File: src/rtl/board_cursor_pkg.sv
`default_nettype none
// +--------------------------------------------------------------------------+
// | Module   : board_cursor_pkg                                              |
// | Desc     : Shared types, direction indices and wrap/clamp step helper.   |
// | Revision : 1.0  initial release                                          |
// +--------------------------------------------------------------------------+
package board_cursor_pkg;

    typedef enum logic [1:0] {
        IDLE = 2'd0,
        SRC  = 2'd1,
        PEND = 2'd2
    } sel_state_e;

    localparam int UP    = 0;
    localparam int DOWN  = 1;
    localparam int LEFT  = 2;
    localparam int RIGHT = 3;

    // Opposing requests on the same edge cancel; otherwise one step with wrap or clamp.
    function automatic int coord_step(input int pos, input logic inc, input logic dec,
                                      input int max_pos, input logic wrap);
        int nxt;
        nxt = pos;
        if (inc && !dec) begin
            if (pos >= max_pos) nxt = wrap ? 0 : max_pos;
            else                nxt = pos + 1;
        end else if (dec && !inc) begin
            if (pos <= 0) nxt = wrap ? max_pos : 0;
            else          nxt = pos - 1;
        end
        return nxt;
    endfunction

endpackage
`default_nettype wire

File: src/rtl/btn_debounce.sv
`default_nettype none
// +--------------------------------------------------------------------------+
// | Module   : btn_debounce                                                  |
// | Desc     : 2-flop synchroniser, stability counter and press-edge pulse.  |
// | Revision : 1.0  initial release                                          |
// +--------------------------------------------------------------------------+
module btn_debounce #(
    parameter int DEB_CYCLES = 4
) (
    input  logic clk,
    input  logic rst,
    input  logic raw_n,
    output logic pressed,
    output logic press
);
    localparam int c_CNT_W = (DEB_CYCLES > 2) ? $clog2(DEB_CYCLES) : 1;

    logic               r_sync1;
    logic               r_sync2;
    logic               r_clean_n;
    logic               r_press;
    logic [c_CNT_W-1:0] r_cnt;
    logic               w_diff;
    logic               w_done;

    assign w_diff = (r_sync2 != r_clean_n);
    assign w_done = w_diff && (r_cnt == c_CNT_W'(DEB_CYCLES - 1));

    always_ff @(posedge clk or negedge rst) begin
        if (!rst) begin
            r_sync1   <= 1'b1;
            r_sync2   <= 1'b1;
            r_clean_n <= 1'b1;
            r_press   <= 1'b0;
            r_cnt     <= '0;
        end else begin
            r_sync1 <= raw_n;
            r_sync2 <= r_sync1;
            // Pulse only on the released-to-pressed transition of the clean level.
            r_press <= w_done && r_clean_n;
            if (w_done) begin
                r_clean_n <= r_sync2;
                r_cnt     <= '0;
            end else if (w_diff) begin
                r_cnt <= r_cnt + c_CNT_W'(1);
            end else begin
                r_cnt <= '0;
            end
        end
    end

    assign pressed = ~r_clean_n;
    assign press   = r_press;

endmodule
`default_nettype wire

File: src/rtl/board_cursor_ctrl.sv
`default_nettype none
// +--------------------------------------------------------------------------+
// | Module   : board_cursor_ctrl                                             |
// | Desc     : Debounced cursor over a COLS x ROWS board plus two-press move |
// |            selection with valid/ready hand-off. CURSOR_AUTOREPEAT_EN     |
// |            enables held-button auto-repeat.                              |
// | Revision : 1.0  initial release                                          |
// +--------------------------------------------------------------------------+
module board_cursor_ctrl
    import board_cursor_pkg::*;
#(
    parameter int COLS       = 8,
    parameter int ROWS       = 8,
    parameter int DEB_CYCLES = 4,
    parameter int WRAP       = 1,
    parameter int REP_DELAY  = 16,
    parameter int REP_PERIOD = 8
) (
    input  logic                    clk,
    input  logic                    rst,
    input  logic [3:0]              btn_n,
    input  logic                    sel_n,
    output logic [$clog2(COLS)-1:0] cur_x,
    output logic [$clog2(ROWS)-1:0] cur_y,
    output logic [$clog2(COLS)-1:0] src_x,
    output logic [$clog2(ROWS)-1:0] src_y,
    output logic [$clog2(COLS)-1:0] dst_x,
    output logic [$clog2(ROWS)-1:0] dst_y,
    output logic                    src_held,
    output logic                    move_valid,
    input  logic                    move_ready
);
    localparam int c_XW = $clog2(COLS);
    localparam int c_YW = $clog2(ROWS);

    logic [4:0] w_raw_n;
    logic [4:0] w_held;
    logic [4:0] w_press;
    logic [3:0] w_step;

    assign w_raw_n = {sel_n, btn_n};

    generate
        for (genvar i = 0; i < 5; i++) begin : g_deb
            btn_debounce #(
                .DEB_CYCLES (DEB_CYCLES)
            ) u_deb (
                .clk     (clk),
                .rst     (rst),
                .raw_n   (w_raw_n[i]),
                .pressed (w_held[i]),
                .press   (w_press[i])
            );
        end
    endgenerate

`ifdef CURSOR_AUTOREPEAT_EN
    localparam int c_REP_MAX = (REP_DELAY > REP_PERIOD) ? REP_DELAY : REP_PERIOD;
    localparam int c_REP_W   = $clog2(c_REP_MAX + 1);

    logic w_unused_sel_held;
    assign w_unused_sel_held = w_held[4];

    generate
        for (genvar i = 0; i < 4; i++) begin : g_rep
            logic [c_REP_W-1:0] r_cnt;
            logic               r_first;
            logic               w_rep;

            // First repeat after REP_DELAY, then every REP_PERIOD while held.
            assign w_rep = w_held[i] &&
                           ((r_first  && (r_cnt == c_REP_W'(REP_DELAY))) ||
                            (!r_first && (r_cnt == c_REP_W'(REP_PERIOD))));

            always_ff @(posedge clk or negedge rst) begin
                if (!rst) begin
                    r_cnt   <= '0;
                    r_first <= 1'b0;
                end else if (!w_held[i]) begin
                    r_cnt   <= '0;
                    r_first <= 1'b0;
                end else if (w_press[i]) begin
                    r_cnt   <= c_REP_W'(1);
                    r_first <= 1'b1;
                end else if (w_rep) begin
                    r_cnt   <= c_REP_W'(1);
                    r_first <= 1'b0;
                end else begin
                    r_cnt <= r_cnt + c_REP_W'(1);
                end
            end

            assign w_step[i] = w_press[i] | w_rep;
        end
    endgenerate
`else
    localparam int c_unused_rep = REP_DELAY + REP_PERIOD;
    logic w_unused_held;
    assign w_unused_held = ^w_held;
    assign w_step        = w_press[3:0];
`endif

    sel_state_e       r_state, w_state_nxt;
    logic [c_XW-1:0]  r_cur_x, w_cur_x_nxt, r_src_x, w_src_x_nxt, r_dst_x, w_dst_x_nxt;
    logic [c_YW-1:0]  r_cur_y, w_cur_y_nxt, r_src_y, w_src_y_nxt, r_dst_y, w_dst_y_nxt;
    logic             r_src_held, w_src_held_nxt;
    logic             r_move_valid, w_move_valid_nxt;
    logic             w_sel;

    assign w_sel = w_press[4];

    always_comb begin
        w_state_nxt      = r_state;
        w_cur_x_nxt      = r_cur_x;
        w_cur_y_nxt      = r_cur_y;
        w_src_x_nxt      = r_src_x;
        w_src_y_nxt      = r_src_y;
        w_dst_x_nxt      = r_dst_x;
        w_dst_y_nxt      = r_dst_y;
        w_src_held_nxt   = r_src_held;
        w_move_valid_nxt = r_move_valid;

        if (r_state != PEND) begin
            w_cur_x_nxt = c_XW'(coord_step(int'(r_cur_x), w_step[RIGHT], w_step[LEFT],
                                           COLS - 1, WRAP != 0));
            w_cur_y_nxt = c_YW'(coord_step(int'(r_cur_y), w_step[UP], w_step[DOWN],
                                           ROWS - 1, WRAP != 0));
        end

        // Selection compares against the pre-move cursor held in r_cur_*.
        unique case (r_state)
            IDLE: begin
                if (w_sel) begin
                    w_src_x_nxt    = r_cur_x;
                    w_src_y_nxt    = r_cur_y;
                    w_src_held_nxt = 1'b1;
                    w_state_nxt    = SRC;
                end
            end
            SRC: begin
                if (w_sel) begin
                    if ((r_cur_x == r_src_x) && (r_cur_y == r_src_y)) begin
                        w_src_held_nxt = 1'b0;
                        w_state_nxt    = IDLE;
                    end else begin
                        w_dst_x_nxt      = r_cur_x;
                        w_dst_y_nxt      = r_cur_y;
                        w_move_valid_nxt = 1'b1;
                        w_state_nxt      = PEND;
                    end
                end
            end
            PEND: begin
                if (r_move_valid && move_ready) begin
                    w_move_valid_nxt = 1'b0;
                    w_src_held_nxt   = 1'b0;
                    w_state_nxt      = IDLE;
                end
            end
            default: w_state_nxt = IDLE;
        endcase
    end

    always_ff @(posedge clk or negedge rst) begin
        if (!rst) begin
            r_state      <= IDLE;
            r_cur_x      <= '0;
            r_cur_y      <= '0;
            r_src_x      <= '0;
            r_src_y      <= '0;
            r_dst_x      <= '0;
            r_dst_y      <= '0;
            r_src_held   <= 1'b0;
            r_move_valid <= 1'b0;
        end else begin
            r_state      <= w_state_nxt;
            r_cur_x      <= w_cur_x_nxt;
            r_cur_y      <= w_cur_y_nxt;
            r_src_x      <= w_src_x_nxt;
            r_src_y      <= w_src_y_nxt;
            r_dst_x      <= w_dst_x_nxt;
            r_dst_y      <= w_dst_y_nxt;
            r_src_held   <= w_src_held_nxt;
            r_move_valid <= w_move_valid_nxt;
        end
    end

    assign cur_x      = r_cur_x;
    assign cur_y      = r_cur_y;
    assign src_x      = r_src_x;
    assign src_y      = r_src_y;
    assign dst_x      = r_dst_x;
    assign dst_y      = r_dst_y;
    assign src_held   = r_src_held;
    assign move_valid = r_move_valid;

endmodule
`default_nettype wire
File: config.mk
export PLATFORM = ihp-sg13g2
export DESIGN_NAME = board_cursor_ctrl
export DESIGN_NICKNAME = d
export VERILOG_FILES = /design/src/rtl/board_cursor_pkg.sv /design/src/rtl/btn_debounce.sv /design/src/rtl/board_cursor_ctrl.sv
export SDC_FILE = /design/constraint.sdc
export NUM_CORES = 1
export LEC_CHECK = 0
export ABC_AREA = 1
export BUFFER_PORTS_ARGS = -buffer_cell sg13g2_buf_4
export CORE_MARGIN = 30
export CORE_UTILIZATION = 46
export DETAILED_ROUTE_END_ITERATION = 16
export GPL_ROUTABILITY_DRIVEN = 1
export PLACE_DENSITY_LB_ADDON = 0.3
export SETUP_SLACK_MARGIN = 0.02
export SLEW_MARGIN = 0
export SYNTH_ARGS = -nofsm -noshare
export SYNTH_HDL_FRONTEND = slang
export SYNTH_HIERARCHICAL = 1
export SYNTH_SLANG_ARGS = --single-unit
File: constraint.sdc
create_clock -name clk -period 1.2 [get_ports clk]
set_input_delay 0.24 -clock clk [delete_from_list [all_inputs] [get_ports clk]]
set_output_delay 0.24 -clock clk [all_outputs]
set_load 0.05 [all_outputs]
After elaboration in Yosys (flattened, before gate mapping)
Cells that the tools add are included.

Register bits after elaboration: 52. Bits in latches: 0. Bits in writable memories: 0. Bits in read-only memories: 0. Output and inout bits: 20. Word-level logic and storage cells: 131. Memories kept: 0.

Add/subtract/negate cells: 9. $mul: 0. Divide/modulo/power cells: 0. $lt $le $gt $ge: 4. Eq/ne operators: 20. Shifts and indexed selects: 0. Multiplexer cells: 31. Bitwise logic cells: 1. Reductions and logical operators: 32.

Operator list (number): 2-to-1 mux 2 bit (14); 2-to-1 mux 3 bit (8); logical AND 1 bit (16); equality test 2 bit, second input constant (6); adder 2 x 1 -> 2 bit, second input constant (5); != test 2 bit, second input constant (4); adder 3 x 1 -> 3 bit, second input constant (2); equality test 3 bit (2); greater-or-equal comparator 3 bit, second input constant (2); <= comparator 3 x 1 -> 1 bit, second input constant (2); 2-to-1 mux 1 bit (6); one-hot mux 2 bit (3 select lines) (1); AND reduction 2 bit (3); AND reduction 3 bit (2); nonzero test 2 bit (3); subtractor 3 x 1 -> 3 bit, second input constant (2); != test 1 bit (5); AND reduction 5 bit (1); zero test 1 bit (4); != test 2 x 1 -> 1 bit, second input constant (2); AND reduction 4 bit (1); one-hot mux 1 bit (3 select lines) (1); nonzero test 3 bit (1); equality test 2 x 1 -> 1 bit, second input constant (1); 3 further kinds (3).

Logic depth before layout (Yosys ltp)
Gate-level depths: netlist of run 1.

Depth after elaboration: 5. Mapped depth: 8. Mapped depth without buffers: 8.

By module
Netlist of run 1, hierarchy kept.

Modules (own cells, without submodules): board_cursor_ctrl (instances 1, cells an instance 115, area each 1957.7 um2, sequential area each 1077.8 um2); btn_debounce (instances 5, cells an instance 16, area each 381.0 um2, sequential area each 293.9 um2).

Least setup slack after synthesis of run 1
OpenSTA, ideal clock, no wires.

Path type: register to register. From: reg r_cur_x[0] (netlist: cur_x[0]). To: reg r_dst_y[1] (netlist: dst_y[1]). Setup time: 0.121 ns. Arrival time: 0.971 ns. Required time: 1.079 ns. Setup slack: 0.108 ns. Stages on the path, launching flop included: 9. Buffers on the path: 1. Period minus slack after synthesis: 1.092 ns. Cell sequence: dfrbpq_1 -> xnor2_1 -> nand2_1 -> nor2_2 -> nand2_2 -> nand3_1 -> buf_4 -> nand2_1 -> nand2_1.

Longest elaborated chain between the ends: 4.

RTL lines: from (decl) (line board_cursor_ctrl.sv:104) `logic [c_XW-1:0] r_cur_x, w_cur_x_nxt, r_src_x, w_src_x_nxt, r_dst_x, w_dst_x_nxt;`; from (signal assigned) (line board_cursor_ctrl.sv:177) `r_cur_x <= w_cur_x_nxt;`; equality test 3 bit (line board_cursor_ctrl.sv:142) `if ((r_cur_x == r_src_x) && (r_cur_y == r_src_y)) begin`; logical AND 1 bit (line board_cursor_ctrl.sv:142); NOT 1 bit (no line); AND reduction 3 bit (no line); to (signal assigned) (line board_cursor_ctrl.sv:182) `r_dst_y <= w_dst_y_nxt;`; to (decl) (line board_cursor_ctrl.sv:105) `logic [c_YW-1:0] r_cur_y, w_cur_y_nxt, r_src_y, w_src_y_nxt, r_dst_y, w_dst_y_nxt;`.

Every way passes these cells. A chain may end at the register's enable or synchronous reset.

Worst setup path in the final report of run 1
From: reg r_cur_x[0] (netlist: cur_x[0]). To: reg r_dst_x[1] (netlist: dst_x[1]).

Longest elaborated chain between the ends: 4.

RTL lines: equality test 3 bit (line board_cursor_ctrl.sv:142); logical AND 1 bit (line board_cursor_ctrl.sv:142); NOT 1 bit (no line); AND reduction 3 bit (no line); to (signal assigned) (line board_cursor_ctrl.sv:181) `r_dst_x <= w_dst_x_nxt;`; to (decl) (line board_cursor_ctrl.sv:104).

Every way passes these cells.

==> results of run 1 <==
flip-flops by register name (all words and copies together), names as in the netlist, 5 cells and up:
signal	count
g_deb.u_deb/r_sync2	5
g_deb.u_deb/r_clean_n	5
g_deb.u_deb/r_cnt	10
g_deb.u_deb/press	5
g_deb.u_deb/r_sync1	5
cell usage after synthesis:
cell type   n  area share
a21oi_1     5       0.012
buf_1       1      0.0019
buf_4       1      0.0038
buf_8       1      0.0061
dfrbpq_1   52        0.66
inv_1      15       0.021
mux2_1      2      0.0094
nand2_1    43       0.081
nand2_2     2      0.0056
nand2b_1    4      0.0094
nand3_1    10       0.023
nand4_1     6       0.017
nor2_1     19       0.036
nor2_2      2      0.0056
o21ai_1     8       0.019
xnor2_1    20       0.075
xor2_1      4       0.015
through the flow:
step | power [W] | util
global route | 0.00591 | 0.548
CTS | 0.00568 | 0.548
detailed placement | 0.00503 | 0.530
global placement | 0.00499 | 0.530
floorplan | 0.00440 | -
finish | 0.00561 | 0.548
cells by family after synthesis:
group	synth area share
multiplexers	0.00939
flip-flops	0.659
AND/OR/NAND/NOR	0.178
buffers and inverters	0.0329
AO/OA/AOI/OAI	0.0305
XOR/XNOR	0.0902
power breakdown:
group | switching, W | total, W | internal (W)
registers | 0.000262 | 0.00332 | 0.00306
clock network | 0.000359 | 0.000645 | 0.000286
logic | 0.000977 | 0.00164 | 0.000662
worst register-to-register path, stage delays in order, from the launching register on:
cell	delay (ns)
dfrbpq_1	0.26
xnor2_1	0.12
nand2_1	0.07
nor2_2	0.07
nand2_2	0.10
nand3_1	0.06
buf_1	0.16
nand2_1	0.07
nand2_1	0.04
final cells by class:
type | instances | area [um^2] | area share
clock buffer | 9 | 131 | 0.0288
clock inverter | 4 | 21.8 | 0.00480
inverter | 15 | 81.6 | 0.0180
multi-input combinational | 125 | 1190 | 0.262
sequential | 52 | 2550 | 0.562
timing repair buffer | 48 | 564 | 0.124
metal layers:
layer   up-vias  GRT usage  wire length [um]
Metal2      553     0.0871              2880
Metal4        0          0                51
Metal5        -          0                 0
Metal3       10     0.0560              2530
Metal1      780          -                 -
path summary, 6_finish.rpt:
kind                                         from                 endpoint  cells after the start
setup / recovery                         cur_x[0]                 dst_x[1]                      8
setup reg to reg                         cur_x[0]                 dst_x[1]                      8
min in group asynchronous                     rst   g_deb[3].u_deb/r_sync1                      1
hold / removal                           btn_n[3]   g_deb[3].u_deb/r_sync1                      2
hold reg to reg            g_deb[4].u_deb/r_sync1   g_deb[4].u_deb/r_sync2                      0
max in group asynchronous                     rst  g_deb[4].u_deb/r_cnt[0]                      3
==> metrics.csv, run 1 <==
metric,value,unit
status,finished clean,
design_area,4530,um^2
worst_pin_slew,0.233,ns
crit_fanout,8,
cts_max_path_buffers,2,
setup_ws,0.131,ns
grt_overflow,0,
cts_setup_buffers,0,
cts-buffers-inserted,9,
die_area,23000,um^2
crit_path_end_kind,flop,
yosysSeqAreaShare,0.659,
pre_cts_ws,0.143,ns
synth_area,3860,um^2
stdcell_count,253,
grt_first_pass_wirelength,8840,um
ant_nets,0,
num_rows,24,
ys_warn_count,8,
layout.nets,259,
first_pass_iters,6,
hold_ws,0.121,ns
holdBufCountCts,0,
wl,5460,um
drive_above_1_share,0.170,
crit_arrival,1.18,ns
cts_tree,built,
syn-instance-count,195,
finalHoldViolCount,0,
cts_max_level,3,
path_class,reg -> reg,
drv_slew,0,
clk_pin_slew,0.05,ns
critPathMaxStageDelay,0.26,ns
core-area,8270,um^2
dieHeight,152,um
layout_common_cells,"dfrbpq_1, nand2_1, buf_4",
grt_antenna_before_repair,0,
drv_cap,0,
relSlewSlack,0.907,
drt-initial-drc-count,53,
syn_nets,203,
drv_fanout,0,
syn_to_final_growth,17.4,%
hpwlAfterDp,4270,um
p_leak,258,nW
placedInstanceArea,4380,um^2
critPathBufInv,1,
grt_max_degree,9,
grt_usage,0.0349,
antennaDiodeCount,0,
fin_crit_sh,0.891,
io_buffers,27,
grt_pass1_vias,1410,
clkLatencyLatePin,0.23,ns
pin_count,28,
ir_worst_vdd,9.89,mV
die_x,152,um
path_cells,"xnor2_1, nand2_1, nor2_2, nand2_2, nand3_1, buf_1, nand2_1, nand2_1",
cts_resized,0,
rsz0062_at_grt,false,
setup_viol,0,
drc,0,
fin_skew,0.00308,ns
avgViaCountPerCell,5.31,
rrSetupSlack,0.13,ns
finalSetupTns,0,ns
wl_per_cell,21.6,um
initial_core_util,0.467,
root_buffer,buf_4,
cp-start-kind,flop,
vias,1343,
num-fill-cells,464,
final_common_cell,dfrbpq_1,
fmax,0.936,GHz
gp_congestion,0.491,
cts_sinks,52,
ys_seq_elements,52,
crit_slowest_cell,dfrbpq_1,
final.min_clock_period,1.07,ns
dp.cells,240,
required,1.31,ns
p_per_area,1240,nW/um^2
synth.avg_cell_area,19.8,um^2
hp-class,in -> reg,
yosysUniqueCellTypes,17,
cpMostUsedCell,nand2_1,
path_delay_family,simple AND/OR/NAND/NOR gates,
num_tap_cells,0,
Note: power is estimated with default switching activity, not from simulation.
==> run 2: changes to the inputs <==
Settings changed: CORE_ASPECT_RATIO set to 1.25, REMOVE_ABC_BUFFERS set to 1.
==> metrics.csv, run 2 (synthesized netlist as in run 1, its figures left out) <==
metric,value,unit,change
num_rows,27,,+13%
drc,0,,unchanged
grt_pass1_vias,1376,,-2.4%
setup_viol,0,,unchanged
final.min_clock_period,1.09,ns,+0.0163 ns
hold_depth,2,,unchanged
root_buffer,buf_4,,
rrSetupSlack,0.11,ns,-0.02 ns
gp_congestion,0.479,,-2.5%
status,finished clean,,
design_area,4490,um^2,-1.0%
clkPwrFrac,0.115,,about the same
fin_skew,0.00620,ns,+0.00312 ns
timing.rr.start,cur_y[0],,
final_common_cell,dfrbpq_1,,
wl_per_cell,22.6,um,+4.9%
seqPwrFrac,0.599,,+0.006
placedInstanceArea,4320,um^2,-1.4%
die_area,23100,um^2,+0.30%
crit_path_end_kind,flop,,
worst_pin_slew,0.231,ns,-0.00245 ns
critPathMaxStageDelay,0.26,ns,about the same
avgViaCountPerCell,5.55,,+4.6%
syn_to_final_growth,16.2,%,
pwr-share-comb,0.286,,-0.006
hpwlAfterDp,4400,um,+3.0%
crit_fanout,8,,unchanged
critPathBufInv,1,,unchanged
p_sw,0.00160,W,about the same
drv_slew,0,,unchanged
grt_overflow,0,,unchanged
finalPower,0.00559,W,-0.22%
path_delay_family,simple AND/OR/NAND/NOR gates,,
r2r_cells,8,,unchanged
relSlewSlack,0.908,,+0.000979
layout.nets,253,,-2.3%
crit_arrival,1.20,ns,+0.02 ns
die_x,142,um,-6.4%
hold_ws,0.121,ns,+0.000360 ns
hp-class,in -> reg,,
grt_first_pass_wirelength,9000,um,+1.8%
cts_resized,0,,unchanged
dieHeight,162,um,+7.1%
crit_slowest_cell,dfrbpq_1,,
layout_common_cells,"dfrbpq_1, nand2_1, buf_4",,
cp-start-kind,flop,,
fin_crit_sh,0.904,,+0.0135
cts_max_path_buffers,2,,unchanged
cts-buffers-inserted,9,,unchanged
pin_count,28,,unchanged
io_buffers,27,,unchanged
antennaDiodeCount,0,,unchanged
hp-start,btn_n[0],,
ir_worst_vdd,6.22,mV,-37%
vias,1371,,+2.1%
path_cells,"xnor2_1, nand2_1, nor2_2, nand2_2, nand3_1, buf_4, nand2_1, nand2_1",,
cpMostUsedCell,nand2_1,,
clk_pin_slew,0.05,ns,about the same
grt_antenna_before_repair,0,,unchanged
cts_tree,built,,
path_class,reg -> reg,,
timing.rr.end,dst_y[0],,
required,1.32,ns,about the same
largest_reg_flops,10,,unchanged
holdPathEnd,g_deb[0].u_deb/r_sync1,,
first_pass_iters,4,,-2
p_leak,266,nW,+3.1%
power.share.switching,0.286,,+0.000651
drt-initial-drc-count,62,,+17%
finalHoldViolCount,0,,unchanged
wl,5590,um,+2.5%
drive_above_1_share,0.178,,+0.00818
initial_core_util,0.464,,-0.00305
clkLatencyLatePin,0.24,ns,about the same
fmax,0.922,GHz,-1.5%
cts_max_level,3,,unchanged
grt_usage,0.0358,,+0.000873
ant_nets,0,,unchanged
p_per_area,1250,nW/um^2,+0.79%
drv_fanout,0,,unchanged
p_int,0.00400,W,-0.31%
rsz0062_at_grt,false,,
top_register,g_deb.u_deb/r_cnt,,
cts_sinks,52,,unchanged
grt_max_degree,9,,unchanged
num_tap_cells,0,,unchanged
drv_cap,0,,unchanged
finalSetupTns,0,ns,unchanged
core-area,8330,um^2,+0.66%
## run 2: changes by cell type in the layout (fill, tap and decap cells not counted)
cell and delta:
buf_8 -1, buf_4 +2, buf_1 -7
## run 2: final cells by class
type | instances | area, um^2
fillers | 459 | 3840
flip-flops and latches | 52 | 2550
multi-input cells | 125 | 1190
repair buffers | 42 | 519
clock buffers | 9 | 131
inverters | 15 | 81.6
clock inverters | 4 | 21.8
## run 2: repair_timing
item,in CTS,in global routing
setup buffers,0,1
hold buffers,0,0
setup endpoints to repair,0,7
## run 2: metal layers
metal	GRT usage	vias up	share of wire	wire (um)
Metal1	-	772	-	-
Metal2	0.0927	581	0.55	3070
Metal3	0.0546	18	0.44	2450
Metal4	0	0	0.014	79
Metal5	0	-	0	0
## run 2: power groups by stage
stage          registers (W)  clock network [W]  logic (W)
6_report             0.00335           0.000644    0.00160
5_1_grt              0.00340           0.000723    0.00175
4_1_cts              0.00336           0.000666    0.00164
3_5_place_dp         0.00339                  0    0.00163
3_3_place_gp         0.00338                  0    0.00161
2_1_floorplan        0.00379                  0   0.000609
## run 2: worst max-delay path by stage
stage / start / to / slack (ns) / depth (start not counted)
after floorplan: cur_y[1] / dst_x[0] / 0.10 / 6
after global placement: cur_y[0] / dst_x[1] / 0.15 / 7
after detailed placement: cur_y[0] / dst_y[0] / 0.1 / 7
after CTS: cur_y[0] / dst_y[0] / 0.09 / 7
after global routing: cur_y[0] / dst_y[1] / 0.02 / 8
final: cur_y[0] / dst_y[0] / 0.11 / 8
## run 2: through the flow
step,setup slack [ns],std cells,util
3_5_place_dp,0.0970,233,0.519
5_1_grt,0.0245,247,0.539
6_report,0.115,247,0.539
3_3_place_gp,0.153,233,0.519
2_1_floorplan,0.104,192,-
4_1_cts,0.0876,246,0.537
==> run 3: changes to the inputs <==
--- a/config.mk
+++ b/config.mk
@@ -17,2 +17,3 @@
 export SETUP_SLACK_MARGIN = 0.02
+export SKIP_LAST_GASP = 1
 export SLEW_MARGIN = 0
==> constraint.sdc (replaced) <==
create_clock -name clk -period 1.3 [get_ports clk]
set_input_delay 0.325 -clock clk [delete_from_list [all_inputs] [get_ports clk]]
set_output_delay 0.325 -clock clk [all_outputs]
set_load 0.05 [all_outputs]
==> metrics.csv, run 3 (synthesized netlist as in run 1, its figures left out) <==
metric,value,unit,change
status,finished clean,,
dp.cells,232,,-0.43%
vias,1324,,-3.4%
critPathMaxStageDelay,0.28,ns,+0.02 ns
worst_pin_slew,0.311,ns,+0.0802 ns
multi_input_area,1190,um^2,unchanged
pin_count,28,,unchanged
drc,0,,unchanged
avgViaCountPerCell,5.40,,-2.6%
drt-initial-drc-count,66,,+6.5%
hold_ws,0.197,ns,+0.0761 ns
hp-class,reg -> reg,,
finalSetupTns,0,ns,unchanged
ant_nets,0,,unchanged
cts_sinks,52,,unchanged
crit_arrival,1.22,ns,+0.02 ns
seq_area,2550,um^2,unchanged
pre_cts_ws,0.186,ns,+0.0887 ns
design_area,4460,um^2,-0.69%
io_buffers,27,,unchanged
path_class,reg -> reg,,
final.min_clock_period,1.10,ns,+0.0167 ns
grt_usage,0.0339,,-0.00192
setup_ws,0.198,ns,+0.0833 ns
drv_cap,0,,unchanged
startpoint,cur_y[1],,
wl_per_cell,21.7,um,-4.2%
p_per_area,1150,nW/um^2,-7.9%
cts_tree,built,,
relSlewSlack,0.876,,-0.0320
num_rows,27,,unchanged
fmax,0.908,GHz,-1.5%
grt_first_pass_wirelength,8420,um,-6.5%
rsz0062_at_grt,false,,
fin_skew,0.00567,ns,-0.000530 ns
cts_resized,0,,unchanged
grt_antenna_before_repair,0,,unchanged
clk_pin_slew,0.05,ns,about the same
ir_worst_vdd,5.43,mV,-13%
cp-start-kind,flop,,
grt_max_degree,9,,unchanged
path_delay_family,simple AND/OR/NAND/NOR gates,,
drv_fanout,0,,unchanged
top_register,g_deb.u_deb/r_cnt,,
initial_core_util,0.464,,unchanged
gp_congestion,0.488,,+1.9%
num-fill-cells,457,,-0.44%
cts_setup_buffers,0,,unchanged
required,1.41,ns,+0.09 ns
num_tap_cells,0,,unchanged
largest_reg_flops,10,,unchanged
grt_pass1_vias,1308,,-4.9%
cpMostUsedCell,nand2_1,,
finalHoldViolCount,0,,unchanged
final_common_cell,dfrbpq_1,,
timing.rr.start,cur_y[1],,
cts-buffers-inserted,9,,unchanged
p_leak,267,nW,+0.33%
syn_to_final_growth,15.4,%,
layout.nets,251,,-0.79%
path_cells,"xor2_1, nor2_1, nand2_2, nand3_1, nand2_1, nand2_1",,
crit_slowest_cell,dfrbpq_1,,
stdcell_count,245,,-0.81%
antennaDiodeCount,0,,unchanged
critPathBufInv,0,,-1
clkLatencyLatePin,0.23,ns,about the same
placedInstanceArea,4310,um^2,-0.38%
holdBufCountCts,0,,unchanged
dieHeight,162,um,unchanged
die_area,23100,um^2,unchanged
cts_max_level,3,,unchanged
core-area,8330,um^2,unchanged
hpwlAfterDp,4160,um,-5.5%
crit_path_end_kind,flop,,
fin_crit_sh,0.847,,-0.0567
cts_max_path_buffers,2,,unchanged
setup_viol,0,,unchanged
layout_common_cells,"dfrbpq_1, nand2_1, buf_4",,
hp-start,g_deb[4].u_deb/r_sync1,,
grt_overflow,0,,unchanged
wl,5320,um,-5.0%
root_buffer,buf_4,,
drive_above_1_share,0.167,,-0.0108
die_x,142,um,unchanged
first_pass_iters,4,,unchanged
drv_slew,0,,unchanged
crit_fanout,8,,unchanged
## run 3: changes by cell type in the layout (fill, tap and decap cells not counted), sizes merged
cell / change
buf: -2
## run 3: cell type report
cell class,count,share of cell area
clock inverters,4,0.00488
clock buffers,9,0.0293
inverters,15,0.0183
repair buffers,40,0.109
flip-flops and latches,52,0.571
multi-input cells,125,0.267
## run 3: worst paths after layout
path,to,slack [ns],depth (start not counted)
min in group asynchronous,g_deb[1].u_deb/r_clean_n,0.39,2
worst min-delay path,g_deb[4].u_deb/r_sync2,0.20,0
max in group asynchronous,r_state[1],0.65,3
worst max-delay path,dst_x[2],0.20,6
worst min register to register,g_deb[4].u_deb/r_sync2,0.20,0
worst max register to register,dst_x[2],0.20,6
## run 3: through the flow
stage,power [W],utilization
5_1_grt,0.00539,0.535
2_1_floorplan,0.00406,-
6_report,0.00512,0.535
4_1_cts,0.00519,0.535
3_3_place_gp,0.00458,0.517
3_5_place_dp,0.00459,0.517
## run 3: report_power, final
| part | internal (W) | total (W) | switching [W] |
|---|---|---|---|
| clock | 0.000264 | 0.000592 | 0.000328 |
| sequential | 0.00283 | 0.00313 | 0.000301 |
| combinational | 0.000584 | 0.00140 | 0.000816 |
| total | 0.00367 | 0.00512 | 0.00144 |
## run 3: per-layer routing
layer	wire length (um)	track usage	up-vias
Metal2	2760	0.0814	539
Metal3	2440	0.0566	17
Metal5	0	0	-
Metal4	113	0	0
Metal1	-	-	768
## run 3: worst register-to-register path, stage delays in order, from the launching register on
cell and delay (ns):
dfrbpq_1 0.28, xor2_1 0.15, nor2_1 0.07, nand2_2 0.08, nand3_1 0.28, nand2_1 0.08
nand2_1 0.05
